<file path="config.mk">
export PLATFORM = asap7
export DESIGN_NAME = psk_mod
export DESIGN_NICKNAME = d
export VERILOG_FILES = /design/src/rtl/psk_mod.sv
export SDC_FILE = /design/constraint.sdc
export NUM_CORES = 1
export LEC_CHECK = 0
export ABC_AREA = 1
export ABC_CLOCK_PERIOD_IN_PS = 330
export BUFFER_PORTS_ARGS = -buffer_cell BUFx2_ASAP7_75t_R
export CAP_MARGIN = 20
export CORE_ASPECT_RATIO = 2
export CORE_UTILIZATION = 60
export CORNER = TC
export CTS_CLUSTER_SIZE = 30
export DETAILED_ROUTE_END_ITERATION = 6
export PLACE_DENSITY_LB_ADDON = 0.2
export SLEW_MARGIN = 20
export SYNTH_ARGS = -nofsm -noshare
export SYNTH_HDL_FRONTEND = slang
export SYNTH_SLANG_ARGS = --single-unit
</file>
<file path="constraint.sdc">
# times in ps, capacitances in fF
create_clock -name clk -period 330 [get_ports clk]
set_input_delay 49.5 -clock clk [delete_from_list [all_inputs] [get_ports clk]]
set_output_delay 49.5 -clock clk [all_outputs]
set_load 2 [all_outputs]
</file>
<file path="src/rtl/psk_mod.sv">
// -----------------------------------------------------------------------------
// psk_mod -- M-PSK (BPSK / QPSK) baseband modulator
//
// A serial bit stream arrives over a valid/ready handshake and is packed into
// 1-bit (BPSK) or 2-bit (QPSK, Gray coded) symbols. Each symbol is played out
// as CYCLES_PER_SYM periods of an offset-binary sine carrier whose phase is
// shifted by the symbol value. The carrier comes from a quarter-wave table
// (LUT_SIZE/4+1 entries) unfolded by symmetry. Symbols follow each other
// without a gap as long as the next one is complete by the last sample of the
// current one; otherwise an underrun pulse is raised and the output returns
// to midscale.
//
// Optional feature (compile-time macro):
//   PSK_DIFF_EN  defined   -> differential phase: the applied phase is a
//                             running sum of symbol offsets (mod LUT_SIZE),
//                             cleared by rst and on underrun.
//                undefined -> absolute phase, symbol offset used directly.
//
// Parameters:
//   WIDTH          sample width in bits (4..12)
//   LUT_SIZE       samples per carrier period (power of two, >= 8)
//   CYCLES_PER_SYM carrier periods per symbol (>= 1)
//
// Ports:
//   clk          in   clock, rising edge
//   rst          in   synchronous active-high reset (wins over en)
//   en           in   clock enable; 0 holds all state and outputs
//   mode         in   0 = BPSK, 1 = QPSK (latched on first bit of a symbol)
//   bit_in       in   serial data bit, first accepted bit is the MSB
//   bit_valid    in   bit_in is valid
//   bit_ready    out  bit_in is accepted this cycle (combinational)
//   sample_out   out  registered offset-binary carrier sample
//   sample_valid out  sample_out carries a modulated sample
//   sym_start    out  pulse on the first sample of each symbol
//   underrun     out  pulse on the last sample when no next symbol is ready
// -----------------------------------------------------------------------------
module psk_mod #(
  parameter int WIDTH          = 8,
  parameter int LUT_SIZE       = 64,
  parameter int CYCLES_PER_SYM = 2
) (
  input  logic             clk,
  input  logic             rst,
  input  logic             en,
  input  logic             mode,
  input  logic             bit_in,
  input  logic             bit_valid,
  output logic             bit_ready,
  output logic [WIDTH-1:0] sample_out,
  output logic             sample_valid,
  output logic             sym_start,
  output logic             underrun
);

  // ---------------------------------------------------------------------------
  // Derived constants
  // ---------------------------------------------------------------------------
  localparam int KW  = $clog2(LUT_SIZE);
  localparam int PW  = (CYCLES_PER_SYM > 1) ? $clog2(CYCLES_PER_SYM) : 1;
  localparam int QN  = LUT_SIZE / 4;
  localparam int AMP = (1 << (WIDTH - 1)) - 1;

  localparam logic [WIDTH-1:0] MID      = WIDTH'(1 << (WIDTH - 1));
  localparam logic [KW-1:0]    K_LAST   = KW'(LUT_SIZE - 1);
  localparam logic [PW-1:0]    P_LAST   = PW'(CYCLES_PER_SYM - 1);
  localparam logic [KW-1:0]    OFF_Q1   = KW'(QN);
  localparam logic [KW-1:0]    OFF_Q2   = KW'(2 * QN);
  localparam logic [KW-1:0]    OFF_Q3   = KW'(3 * QN);
  localparam logic [KW-2:0]    QN_IDX   = (KW-1)'(QN);

  localparam real PI = 3.14159265358979323846;

  typedef enum logic [0:0] {
    ST_IDLE = 1'b0,
    ST_RUN  = 1'b1
  } state_t;

  // ---------------------------------------------------------------------------
  // Quarter-wave sine table, magnitudes only, computed at elaboration.
  // Entry j = round(AMP * sin(2*pi*j/LUT_SIZE)), j = 0..LUT_SIZE/4.
  // ---------------------------------------------------------------------------
  logic [WIDTH-2:0] qtab_s [0:QN];

  for (genvar j = 0; j <= QN; j++) begin : g_qtab
    localparam real ANG = 2.0 * PI * j / LUT_SIZE;
    localparam int  QV  = $rtoi(AMP * $sin(ANG) + 0.5);
    assign qtab_s[j] = (WIDTH-1)'(QV);
  end

  // ---------------------------------------------------------------------------
  // Registers
  // ---------------------------------------------------------------------------
  state_t           state_r;
  state_t           state_nx_s;

  logic [1:0]       col_r;        // collector shift register, LSB = newest bit
  logic [1:0]       col_cnt_r;    // bits held in the collector (0..2)
  logic             col_mode_r;   // mode latched with the first bit

  logic [KW-1:0]    k_r;          // sample index inside the carrier period
  logic [PW-1:0]    per_r;        // carrier period inside the symbol
  logic [KW-1:0]    phase_r;      // phase applied to the active symbol

  logic [WIDTH-1:0] sample_r;
  logic             sample_valid_r;
  logic             sym_start_r;
  logic             underrun_r;

  // ---------------------------------------------------------------------------
  // Combinational helpers
  // ---------------------------------------------------------------------------
  logic             full_s;
  logic             accept_s;
  logic             boundary_s;
  logic             xfer_s;
  logic             under_s;
  logic [KW-1:0]    off_s;
  logic [KW-1:0]    new_phase_s;
  logic [KW-1:0]    idx_s;
  logic [1:0]       quad_s;
  logic [KW-3:0]    pos_s;
  logic [KW-2:0]    qidx_s;
  logic [WIDTH-2:0] qval_s;
  logic [WIDTH-1:0] lut_s;

  // Collector status and input handshake
  always_comb begin
    full_s = 1'b0;
    if (col_cnt_r == 2'd2) begin
      full_s = 1'b1;
    end else if ((col_cnt_r == 2'd1) && !col_mode_r) begin
      full_s = 1'b1;
    end else begin
      full_s = 1'b0;
    end
    bit_ready = en && !full_s && !rst;
    accept_s  = bit_valid && bit_ready;
  end

  // Phase offset of the symbol waiting in the collector (QPSK is Gray coded)
  always_comb begin
    off_s = {KW{1'b0}};
    if (!col_mode_r) begin
      if (col_r[0]) begin
        off_s = OFF_Q2;
      end else begin
        off_s = {KW{1'b0}};
      end
    end else begin
      case (col_r)
        2'b00:   off_s = {KW{1'b0}};
        2'b01:   off_s = OFF_Q1;
        2'b11:   off_s = OFF_Q2;
        2'b10:   off_s = OFF_Q3;
        default: off_s = {KW{1'b0}};
      endcase
    end
  end

  // Phase to apply when the waiting symbol is transferred
  always_comb begin
    new_phase_s = {KW{1'b0}};
`ifdef PSK_DIFF_EN
    // Running sum wraps naturally at LUT_SIZE because KW bits are kept.
    new_phase_s = phase_r + off_s;
`else
    new_phase_s = off_s;
`endif
  end

  // Sine lookup: unfold the quarter-wave table by quadrant symmetry
  always_comb begin
    idx_s  = k_r + phase_r;
    quad_s = idx_s[KW-1:KW-2];
    pos_s  = idx_s[KW-3:0];
    qidx_s = {1'b0, pos_s};
    if (quad_s[0]) begin
      // falling quarter: mirror around the peak
      qidx_s = QN_IDX - {1'b0, pos_s};
    end else begin
      qidx_s = {1'b0, pos_s};
    end
    qval_s = qtab_s[qidx_s];
    if (quad_s[1]) begin
      lut_s = MID - {1'b0, qval_s};
    end else begin
      lut_s = MID + {1'b0, qval_s};
    end
  end

  // FSM next-state logic and symbol transfer decision
  always_comb begin
    state_nx_s = state_r;
    xfer_s     = 1'b0;
    under_s    = 1'b0;
    boundary_s = (k_r == K_LAST) && (per_r == P_LAST);
    case (state_r)
      ST_IDLE: begin
        if (full_s) begin
          xfer_s     = 1'b1;
          state_nx_s = ST_RUN;
        end else begin
          state_nx_s = ST_IDLE;
        end
      end
      ST_RUN: begin
        if (boundary_s) begin
          if (full_s) begin
            // seamless hand-over to the next symbol
            xfer_s     = 1'b1;
            state_nx_s = ST_RUN;
          end else begin
            under_s    = 1'b1;
            state_nx_s = ST_IDLE;
          end
        end else begin
          state_nx_s = ST_RUN;
        end
      end
      default: begin
        state_nx_s = ST_IDLE;
      end
    endcase
  end

  // ---------------------------------------------------------------------------
  // Sequential logic
  // ---------------------------------------------------------------------------

  // FSM state register
  always_ff @(posedge clk) begin
    if (rst) begin
      state_r <= ST_IDLE;
    end else if (en) begin
      state_r <= state_nx_s;
    end else begin
      state_r <= state_r;
    end
  end

  // Bit collector: shift in accepted bits, empty on transfer
  always_ff @(posedge clk) begin
    if (rst) begin
      col_r      <= 2'b00;
      col_cnt_r  <= 2'd0;
      col_mode_r <= 1'b0;
    end else if (en) begin
      if (xfer_s) begin
        col_r     <= 2'b00;
        col_cnt_r <= 2'd0;
      end else if (accept_s) begin
        col_r     <= {col_r[0], bit_in};
        col_cnt_r <= col_cnt_r + 2'd1;
        if (col_cnt_r == 2'd0) begin
          col_mode_r <= mode;
        end else begin
          col_mode_r <= col_mode_r;
        end
      end else begin
        col_r     <= col_r;
        col_cnt_r <= col_cnt_r;
      end
    end else begin
      col_r      <= col_r;
      col_cnt_r  <= col_cnt_r;
      col_mode_r <= col_mode_r;
    end
  end

  // Sample / period counters and active-symbol phase
  always_ff @(posedge clk) begin
    if (rst) begin
      k_r     <= {KW{1'b0}};
      per_r   <= {PW{1'b0}};
      phase_r <= {KW{1'b0}};
    end else if (en) begin
      if (xfer_s) begin
        k_r     <= {KW{1'b0}};
        per_r   <= {PW{1'b0}};
        phase_r <= new_phase_s;
      end else if (state_r == ST_RUN) begin
        if (k_r == K_LAST) begin
          k_r <= {KW{1'b0}};
          if (per_r == P_LAST) begin
            per_r <= {PW{1'b0}};
          end else begin
            per_r <= per_r + PW'(1);
          end
        end else begin
          k_r <= k_r + KW'(1);
        end
        // an underrun ends the phase history
        if (under_s) begin
          phase_r <= {KW{1'b0}};
        end else begin
          phase_r <= phase_r;
        end
      end else begin
        k_r     <= k_r;
        per_r   <= per_r;
        phase_r <= phase_r;
      end
    end else begin
      k_r     <= k_r;
      per_r   <= per_r;
      phase_r <= phase_r;
    end
  end

  // Registered outputs: one sample per enabled cycle while running
  always_ff @(posedge clk) begin
    if (rst) begin
      sample_r       <= MID;
      sample_valid_r <= 1'b0;
      sym_start_r    <= 1'b0;
      underrun_r     <= 1'b0;
    end else if (en) begin
      if (state_r == ST_RUN) begin
        sample_r       <= lut_s;
        sample_valid_r <= 1'b1;
        sym_start_r    <= (k_r == {KW{1'b0}}) && (per_r == {PW{1'b0}});
        underrun_r     <= under_s;
      end else begin
        sample_r       <= MID;
        sample_valid_r <= 1'b0;
        sym_start_r    <= 1'b0;
        underrun_r     <= 1'b0;
      end
    end else begin
      sample_r       <= sample_r;
      sample_valid_r <= sample_valid_r;
      sym_start_r    <= sym_start_r;
      underrun_r     <= underrun_r;
    end
  end

  assign sample_out   = sample_r;
  assign sample_valid = sample_valid_r;
  assign sym_start    = sym_start_r;
  assign underrun     = underrun_r;

endmodule

</file>
# Word-level counts from Yosys, hierarchy flattened
# Memories as Yosys holds them, arrays and structs flattened.
# Cells that the tools add are included.
[word_totals] regBits=30 mem_bits_ro=224 in_bits=6 output_inout_bits=12 wordCells=86 mem_count=1
[memory_table] memory="(no name shown)" depth=32 width=7 rd=1 rd_clocked_by_memory_dff=0 wr=0 line_no="183" rtl="qval_s = qtab_s[qidx_s];"
[classes] addsub=7 order_cmp=1 eq_ne=6 mux=35 n_bitwise=4 reduce_logical=21
[ops] cell="$mux W6" n=8
[ops] cell="$pmux W6 S4" n=1
[ops] cell="$mux W8" n=2
[ops] cell="$mux W1" n=15
[ops] cell="$mux W7" n=2
[ops] cell="$add A8 B7 Y8 const A" n=1
[ops] cell="$mux W2" n=4
[ops] cell="$reduce_bool A2 Y1" n=4
[ops] cell="$sub A8 B7 Y8 const A" n=1
[ops] cell="$add A6 B1 Y6 const B" n=1
[ops] cell="$add A6 B6 Y6" n=1
[ops] cell="$eq A2 B2 Y1 const B" n=3
[ops] cell="$eq A6 B6 Y1 const B" n=1
[ops] cell="$ge A6 B6 Y1 const B" n=1
[ops] cell="$logic_and A1 B1 Y1" n=6
[ops] cell="$logic_not A6 Y1" n=1
[ops] cell="$not A5 Y6" n=1
[ops] cell="$reduce_and A3 Y1" n=2
[ops] cell="$mux W5" n=1
[ops] cell="$sub A5 B4 Y5 const A" n=1
[ops] cell="$eq A2 B1 Y1 const B" n=2
[ops] cell="$logic_not A2 Y1" n=2
[ops] cell="$pmux W1 S2" n=2
[ops] cell="$reduce_and A2 Y1" n=2
[ops] cell="5 further kinds" n=9

# Logic depth before layout (Yosys ltp)
# Gate-level depths: netlist (run 1).
[depth] depth_word=10 ltp_mapped=12 mapped_depth_nobuf=12

# Least setup slack after synthesis (run 1)
# No wires, ideal clock.
[synth_path] path_type="register to register" startpoint="register k_r[0]" endpoint="register col_cnt_r[1]" setup_time_ps=17.2 arrival_ps=296.2 required_time_ps=312.8 path_slack_ps=16.6 path_stages_with_launch=13 n_path_buf=1 synth_period_minus_slack_ps=313.4 cell_sequence="DFFHQNx1 > BUFx4f > NOR2x1 > NAND2x1 > INVx1 > AND3x1 > NAND2x1 > OAI21x1 > NAND2x1 > NOR2x2 > NOR2x1 > AO21x1 > AND2x2"
[synth_between] elab_chain_len=6 word_cells_on_any_way=7 cone_classes="1 x eq/ne; 3 x mux; 3 x reduce/logical"
[synth_lines] item="start: declaration" line_no="100" rtl="logic [KW-1:0] k_r;"
[synth_lines] item="start signal: assignment" line_no="273" rtl="k_r <= {KW{1'b0}};"
[synth_lines] item="start signal: assignment" line_no="278" rtl="k_r <= {KW{1'b0}};"
[synth_lines] item="start signal: assignment" line_no="283" rtl="k_r <= {KW{1'b0}};"
[synth_lines] item="$eq A6 B6 Y1 *" line_no="196" rtl="boundary_s = (k_r == K_LAST) && (per_r == P_LAST);"
[synth_lines] item="$logic_and A1 B1 Y1 *" line_no="196"
[synth_lines] item="$mux W1 *" line_no="207" rtl="if (boundary_s) begin"
[synth_lines] item="$pmux W1 S2 *" line_no="197" rtl="case (state_r)"
[synth_lines] item="$reduce_bool A2 Y1 (no source line)"
[synth_lines] item="$reduce_and A2 Y1 (no source line)"
[synth_lines] item="end signal: assignment" line_no="253" rtl="col_cnt_r <= col_cnt_r + 2'd1;"
[synth_lines] item="end signal: assignment" line_no="261" rtl="col_cnt_r <= col_cnt_r;"
[synth_lines] item="end signal: assignment" line_no="265" rtl="col_cnt_r <= col_cnt_r;"
[synth_lines] item="end: declaration" line_no="97" rtl="logic [1:0] col_cnt_r;"
# Mark *: on every way between the ends. The rest lies on a longest branch, timed or not.
# A chain may end at the register's enable or synchronous reset.

# Worst setup path after layout (run 1)
[layout_path] startpoint="register k_r[4]" endpoint="register sample_r[3], in the netlist sample_out[3]"
[layout_between] elab_chain_len=9 word_cells_on_any_way=10 cone_classes="3 x add/sub; 5 x mux; 1 x bitwise; 1 x memory"
[layout_lines] item="$add A6 B6 Y6 *" line_no="173" rtl="idx_s = k_r + phase_r;"
[layout_lines] item="$mux W5" line_no="177" rtl="if (quad_s[0]) begin"
[layout_lines] item="$not A5 Y6 (not written as such)" line_no="183"
[layout_lines] item="$mem_v2 Z32 W7"
[layout_lines] item="$mux W7 (not written as such) (2 in a row)" line_no="183"
[layout_lines] item="$add A8 B7 Y8 or $sub A8 B7 Y8 (tied branches)" line_no="187, 185"
[layout_lines] item="$mux W8 *" line_no="184" rtl="if (quad_s[1]) begin"
[layout_lines] item="$mux W8 *" line_no="318" rtl="if (state_r == ST_RUN) begin"
[layout_lines] item="end signal: assignment" line_no="319" rtl="sample_r <= lut_s;"
[layout_lines] item="end signal: assignment" line_no="330" rtl="sample_r <= sample_r;"
[layout_lines] item="end: declaration" line_no="104" rtl="logic [WIDTH-1:0] sample_r;"
# Mark *: on every way between the ends. The rest lies on a longest branch, timed or not. The select of a mux whose other input is x is not followed.

==> results_dict.tcl, run 1 <==
set metrics [dict create \
    via_count_of_the_first_global_routing_pass 2151 \
    synthSimpleGateAreaFrac 0.359 \
    fin_worst_hold_slack_ps 21.2 \
    layout.nets 306 \
    hold_path_end "sample_out[7]" \
    max_cap_viol_count 0 \
    power-per-cell-area_nw_per_um2 4660 \
    synth.net_count 267 \
    cp_data_required_time_ps 368 \
    ir_drop_uv 3800 \
    synth_compound_area_frac 0.260 \
    cp_slowest_cell "DFFHQNx1_ASAP7_75t_R" \
    share_of_power_burned_in_combinational_logic 0.177 \
    total_leakage_power_nw 36.1 \
    clock_tree.htree_level_count 1 \
    crit_path_max_incr_delay_ps 73 \
    routed-via-count 2166 \
    wl_m2_um 174 \
    post-synth-top-area-fraction 0.253 \
    route.detailed.drc 0 \
    final_antenna_net_count 0 \
    cts.root.buffer_cell "BUFx2_ASAP7_75t_R" \
    worst_skew_pair.late_latency_ps 53 \
    dp.cells 355 \
    multi_input_logic_area_um2 19.8 \
    global_route.overflow_total 0 \
    worstSetupEndpointType "register" \
    synthXorXnorAreaFrac 0.0375 \
    portBuffers 17 \
    rr_startpoint "k_r[4]" \
    antenna-diode-count 0 \
    final.fill_count 281 \
    cts_buffers 3 \
    seqCellArea_um2 7.58 \
    finalWorstSetupSlack_ps 5.61 \
    place_congestion 0.577 \
    hold_path.class "in2reg" \
    timing_max_transition_violations_final 0 \
    dp.final_hpwl_um 454 \
    floorplan.initialDensity 0.626 \
    p_switching_w 0.0000489 \
    ys.warnings.count 1 \
    fmax_mhz 3080 \
    clkTransAtPathRegs_ps 46 \
    timing.critical_path.cells "XOR2x2, NAND3x1, NAND2x2, NAND2x1, OAI21x1, OAI21x1, NAND2x1, AOI21x1, NAND2x1, AOI21x1" \
    hold_path_depth 2 \
    grt_pass1_wl_um 920 \
    finalNonFillerCells 371 \
    post_route_cells_drive_above_1_share 0.284 \
    yosys-top-cells-area "DFFHQNx1_ASAP7_75t_R 25%, NAND2x1_ASAP7_75t_R 11%, AOI21x1_ASAP7_75t_R 9.7%" \
    finalWorstPathRequiredPeriod_ps 324 \
    detail_route.iter0.violations 45 \
    syn_avg_cell_area_um2 0.115 \
    power_report.internal_total_w 0.000116 \
    synthDistinctLibCells 28 \
    grt_max_degree 16 \
    startpoint "k_r[4]" \
    drt_pre_antenna_iters 4 \
    switching_share 0.297 \
    die_width_um 6.99 \
    finalWirelength_um 553 \
    pin_count 18 \
    cts_tree "done" \
    avgRoutedWirePerCell_um 1.49 \
    die_h_um 12.0 \
    grt_setup_unrepaired "true" \
    synth_area_um2 29.9 \
    detailroute.wirelength.m4_um 20 \
    design.die.area_um2 83.8 \
    cp-start-kind "register" \
    area.growth.synth_to_final_pct 18.3 \
    timing.slew.headroom 0.780 \
    hold_buffers 0 \
    fp.coreArea_um2 47.8 \
    path_class "reg2reg" \
    ys_dominant_reg_cell "DFFHQNx1_ASAP7_75t_R" \
    status "finished clean" \
    r2r_end "sample_out[3]" \
    skew_ps 5.18 \
    wl_m3_um 345 \
    avgViaCountPerCell 5.84 \
    placementRows 36 \
    ff2ff_path_depth 10 \
    clock_sinks 26 \
    worst_slew_pin_slew_ps 70.5 \
    preCtsSetupSlack_ps -0.221 \
    ys_async_sr_fraction 0 \
    yosysSeqAreaShare 0.253 \
    synthesis.instances 261 \
    finalSetupTns_ps 0 \
    arrival_ps 362 \
    rrSetupSlack_ps 6 \
    cell_repeated_most_along_the_worst_path "NAND2x1_ASAP7_75t_R" \
    synthDominantAreaCellType "DFFHQNx1_ASAP7_75t_R" \
    largest_family_of_logic_cells_by_synthesized_area "simple AND/OR/NAND/NOR gates" \
    hold_path.startpoint "en" \
    synth.ff_latch_count 26 \
    hold_viol 0 \
    power_frac_seq 0.579 \
    p_clk_frac 0.244 \
    grt.total_usage 0.0831 \
    final-setup-viol-count 0 \
    max-clock-path-buffers 2 \
    crit_fanout 8 \
    post-route-period-util 0.983 \
    fraction_of_the_mapped_netlist_area_in_adder_cells 0 \
]
critical path: cells and delay by family (launching register included):
family	cells	cell delay, ps
AOI/OAI and AO/OA	4	72
xor gates and xnor gates	1	54
DFF	1	73
and+or+nand+nor	5	107
flip-flops by register name, summed over array words and instances (netlist names):
register and cells:
col_r 2, sample_valid 1, per_r 1, phase_r 2, col_mode_r 1, underrun 1
col_cnt_r 2, sym_start 1, state_r 1, k_r 6, sample_out 8
layer usage:
layer	GRT usage	vias up	part of all wire
M7	0	-	0
M6	0	0	0
M5	0.0270	0	0.024
M4	0.0167	19	0.036
M3	0.207	59	0.62
M2	0.142	1167	0.31
M1	-	921	-
final cells by class:
class                           instances  area share
Multi-Input combinational cell        186       0.560
Sequential cell                        26       0.214
Timing Repair Buffer                   44       0.107
Tap cell                               72      0.0593
Inverter                               39      0.0515
Clock buffer                            3     0.00618
Clock inverter                          1     0.00206
synthesized netlist by cell type (6+ instances only):
master,instances
AOI21x1_ASAP7_75t_R,25
BUFx2_ASAP7_75t_R,6
OAI21x1_ASAP7_75t_R,19
NOR2x1_ASAP7_75t_R,22
INVx1_ASAP7_75t_R,35
AO21x1_ASAP7_75t_R,20
NAND3x1_ASAP7_75t_R,10
AND3x1_ASAP7_75t_R,12
DFFHQNx1_ASAP7_75t_R,26
NAND2x1_ASAP7_75t_R,36
OA21x2_ASAP7_75t_R,6
AND2x2_ASAP7_75t_R,8
stage by stage:
step,utilization,power [W],instance area (um2)
after floorplan,-,0.000122,29.9
after global placement,0.708,0.000128,33.8
after detailed placement,0.708,0.000128,33.8
after CTS,0.719,0.000164,34.3
after global routing,0.741,0.000168,35.4
final,0.741,0.000165,35.4
how the worst max path moves through the flow:
| stage | endpoint | depth (start not counted) |
|---|---|---|
| after detailed placement | sample_out[4] | 9 |
| after floorplan | col_cnt_r[1] | 12 |
| after global routing | sample_out[3] | 10 |
| final | sample_out[3] | 10 |
| after global placement | sample_out[4] | 9 |
| after CTS | sample_out[4] | 9 |
power by group through the flow:
stage,registers [W],clock network (W),logic [W]
after detailed placement,0.000100,0,0.0000283
final,0.0000955,0.0000402,0.0000293
after global placement,0.0000999,0,0.0000281
after global routing,0.0000957,0.0000418,0.0000306
after floorplan,0.0000999,0,0.0000226
after CTS,0.0000956,0.0000405,0.0000284
placed cells by master (no fill, tap or decap), drive strengths merged:
cell / netlist / layout
AO21: 20 / 20
BUF: 10 / 47
XNOR2: 2 / 2
OR3: 5 / 5
AND3: 12 / 12
OR4: 1 / 1
XOR2: 5 / 5
AOI211: 1 / 1
NAND2: 41 / 41
OA211: 1 / 1
NOR3: 3 / 3
AOI21: 25 / 25
OA21: 6 / 6
AND2: 8 / 8
AND5: 2 / 2
DFFHQN: 26 / 26
OAI21: 19 / 19
OR2: 2 / 2
NOR2: 23 / 23
INV: 39 / 40
NAND3: 10 / 10
logic make-up (layout without fill, tap and decap cells):
family	count (synthesis)	after routing
AOI/OAI and AO/OA	72	72
DFF	26	26
buffers and inverters	49	87
and+or+nand+nor	107	107
xor gates and xnor gates	7	7
repair_timing:
item,4_1_cts,5_1_grt
hold endpoints to repair,0,0
resized for setup,0,3
endpoints found under the setup margin,1,12
setup buffers,2,10
pin swaps,1,12
(Power assumes the default switching activity.)
==> inputs of run 2 (changes only) <==
--- a/config.mk
+++ b/config.mk
@@ -6,7 +6,7 @@
 export NUM_CORES = 1
 export LEC_CHECK = 0
 export ABC_AREA = 1
-export ABC_CLOCK_PERIOD_IN_PS = 330
+export ABC_CLOCK_PERIOD_IN_PS = 352
 export BUFFER_PORTS_ARGS = -buffer_cell BUFx2_ASAP7_75t_R
 export CAP_MARGIN = 20
 export CORE_ASPECT_RATIO = 2
==> constraint.sdc (replaced) <==
# times in ps, capacitances in fF
create_clock -name clk -period 352 [get_ports clk]
set_input_delay 52.8 -clock clk [delete_from_list [all_inputs] [get_ports clk]]
set_output_delay 52.8 -clock clk [all_outputs]
set_load 2 [all_outputs]
==> run 2 against run 1 <==
Cell area is 5.1% lower. Die area stayed put. Critical path depth stayed put. Flip-flop and latch count stayed put. Critical endpoint unchanged.
==> results_dict.tcl, run 2 (synthesis results as in run 1) <==
set metrics [dict create \
    status "finished clean" \
    detail_route.iter0.violations 38 \
    final.fill_count 313 \
    place_congestion 0.592 \
    path_class "reg2reg" \
    area.growth.synth_to_final_pct 12.2 \
    hold_path.class "in2reg" \
    cts_buffers 3 \
    total_leakage_power_nw 32.0 \
    grt_setup_unrepaired "false" \
    die_h_um 12.0 \
    fp.coreArea_um2 47.8 \
    avgRoutedWirePerCell_um 1.44 \
    cp_data_required_time_ps 389 \
    pin_count 18 \
    grt_max_degree 16 \
    ir_drop_uv 2500 \
    finalNonFillerCells 353 \
    buffers_inserted_during_post_cts_setup_optimization 0 \
    cp-start-kind "register" \
    timing_max_transition_violations_final 0 \
    worst_slew_pin_slew_ps 65.8 \
    skew_ps 5.53 \
    via_count_of_the_first_global_routing_pass 2104 \
    crit_fanout 8 \
    cts.root.buffer_cell "BUFx2_ASAP7_75t_R" \
    arrival_ps 373 \
    timing.slew.headroom 0.794 \
    grt_pass1_wl_um 874 \
    placementRows 36 \
    post_route_cells_drive_above_1_share 0.228 \
    max-clock-path-buffers 2 \
    cp_slowest_cell "DFFHQNx1_ASAP7_75t_R" \
    routed-via-count 2040 \
    dp.final_hpwl_um 438 \
    power-per-cell-area_nw_per_um2 4520 \
    finish.instance_area_um2 33.6 \
    fmax_mhz 2970 \
    global_route.overflow_total 0 \
    finalSetupTns_ps 0 \
    final_antenna_net_count 0 \
    largest_register_ffs 8 \
    mostFrequentLayoutCells "36 x NAND2x1_ASAP7_75t_R, 35 x INVx1_ASAP7_75t_R, 26 x DFFHQNx1_ASAP7_75t_R" \
    hold_buffers 0 \
    clkTransAtPathRegs_ps 45 \
    finalWorstPathRequiredPeriod_ps 337 \
    worst_skew_pair.late_latency_ps 51 \
    clock_tree.htree_level_count 1 \
    clock_sinks 26 \
    finalWirelength_um 507 \
    seqCellArea_um2 7.58 \
    hold_viol 0 \
    die_width_um 6.99 \
    layout.nets 288 \
    portBuffers 17 \
    dpl-instance-area_um2 33.3 \
    timing.critical_path.cells "BUFx6f, NAND3x1, NOR2x1, NAND2x1, INVx2, AOI211x1, INVx1, AOI21x1, NAND2x1, AOI21x1" \
    grt.total_usage 0.0775 \
    kind_of_cell_with_the_highest_combined_delay_on_the_critical_path "simple AND/OR/NAND/NOR gates" \
    final-setup-viol-count 0 \
    layout.cells.most_common "NAND2x1_ASAP7_75t_R" \
    antenna-diode-count 0 \
    post-route-period-util 0.957 \
    multi_input_logic_area_um2 19.6 \
    design.die.area_um2 83.8 \
    dp.cells 349 \
    cts_tree "done" \
    max_cap_viol_count 0 \
    avgViaCountPerCell 5.78 \
    post_cts_resized 0 \
    crit_path_max_incr_delay_ps 77 \
    drt_pre_antenna_iters 2 \
    worstSetupEndpointType "register" \
    floorplan.initialDensity 0.626 \
    crit_buf_inv 3 \
    route.detailed.drc 0 \
]
==> run 2: cell count changes in the layout (fill, tap and decap cells not counted), sizes merged <==
cell | previous run | this run
BUF | 47 | 29
==> run 2: worst register-to-register path, stage delays in order, from the launching register on <==
cell and delay (ps):
DFFHQNx1_ASAP7_75t_R 77, BUFx6f_ASAP7_75t_R 32, NAND3x1_ASAP7_75t_R 30, NOR2x1_ASAP7_75t_R 23
NAND2x1_ASAP7_75t_R 36, INVx2_ASAP7_75t_R 33, AOI211x1_ASAP7_75t_R 33, INVx1_ASAP7_75t_R 17
AOI21x1_ASAP7_75t_R 15, NAND2x1_ASAP7_75t_R 14, AOI21x1_ASAP7_75t_R 13
==> run 2: layout make-up <==
cell class / count / area share
Clock buffer: 3 / 0.00651
Tap cell: 72 / 0.0625
Multi-Input combinational cell: 186 / 0.585
Sequential cell: 26 / 0.226
Clock inverter: 1 / 0.00217
Timing Repair Buffer: 26 / 0.0638
Inverter: 39 / 0.0543
==> run 2: path summary, 6_finish.rpt <==
kind | slack [ps] | cells after the start | from | endpoint
setup / recovery | 15 | 10 | k_r[1] | sample_out[3]
hold / removal | 27 | 2 | mode | col_mode_r
setup reg to reg | 15 | 10 | k_r[1] | sample_out[3]
hold reg to reg | 62 | 1 | k_r[5] | k_r[5]
==> run 2: power breakdown <==
| part | leakage (nW) | switching, W | internal (W) | total [W] |
|---|---|---|---|---|
| clock | 0.281 | 0.0000263 | 0.0000101 | 0.0000364 |
| sequential | 5.70 | 0.00000153 | 0.0000884 | 0.0000899 |
| combinational | 26.0 | 0.0000161 | 0.00000940 | 0.0000255 |
| total | 32.0 | 0.0000439 | 0.000108 | 0.000152 |
==> run 2: routing by layer <==
metal  global-route usage  up-vias  wire [um]
M1                      -      885          -
M2                  0.131     1089        160
M3                  0.199       53        315
M4                 0.0167       13         21
M5                 0.0175        0          9
M6                      0        0          0
M7                      0        -          0
==> run 2: through the flow <==
| stage | hold slack [ps] | utilization | worst slack, ps | power (W) |
|---|---|---|---|---|
| global route | 23.8 | 0.703 | 1.42 | 0.000155 |
| floorplan | 59.0 | - | 38.6 | 0.000115 |
| CTS | 26.1 | 0.703 | 17.0 | 0.000153 |
| global placement | 63.9 | 0.697 | 21.7 | 0.000119 |
| finish | 27.3 | 0.703 | 15.3 | 0.000152 |
| detailed placement | 63.8 | 0.697 | 22.3 | 0.000120 |
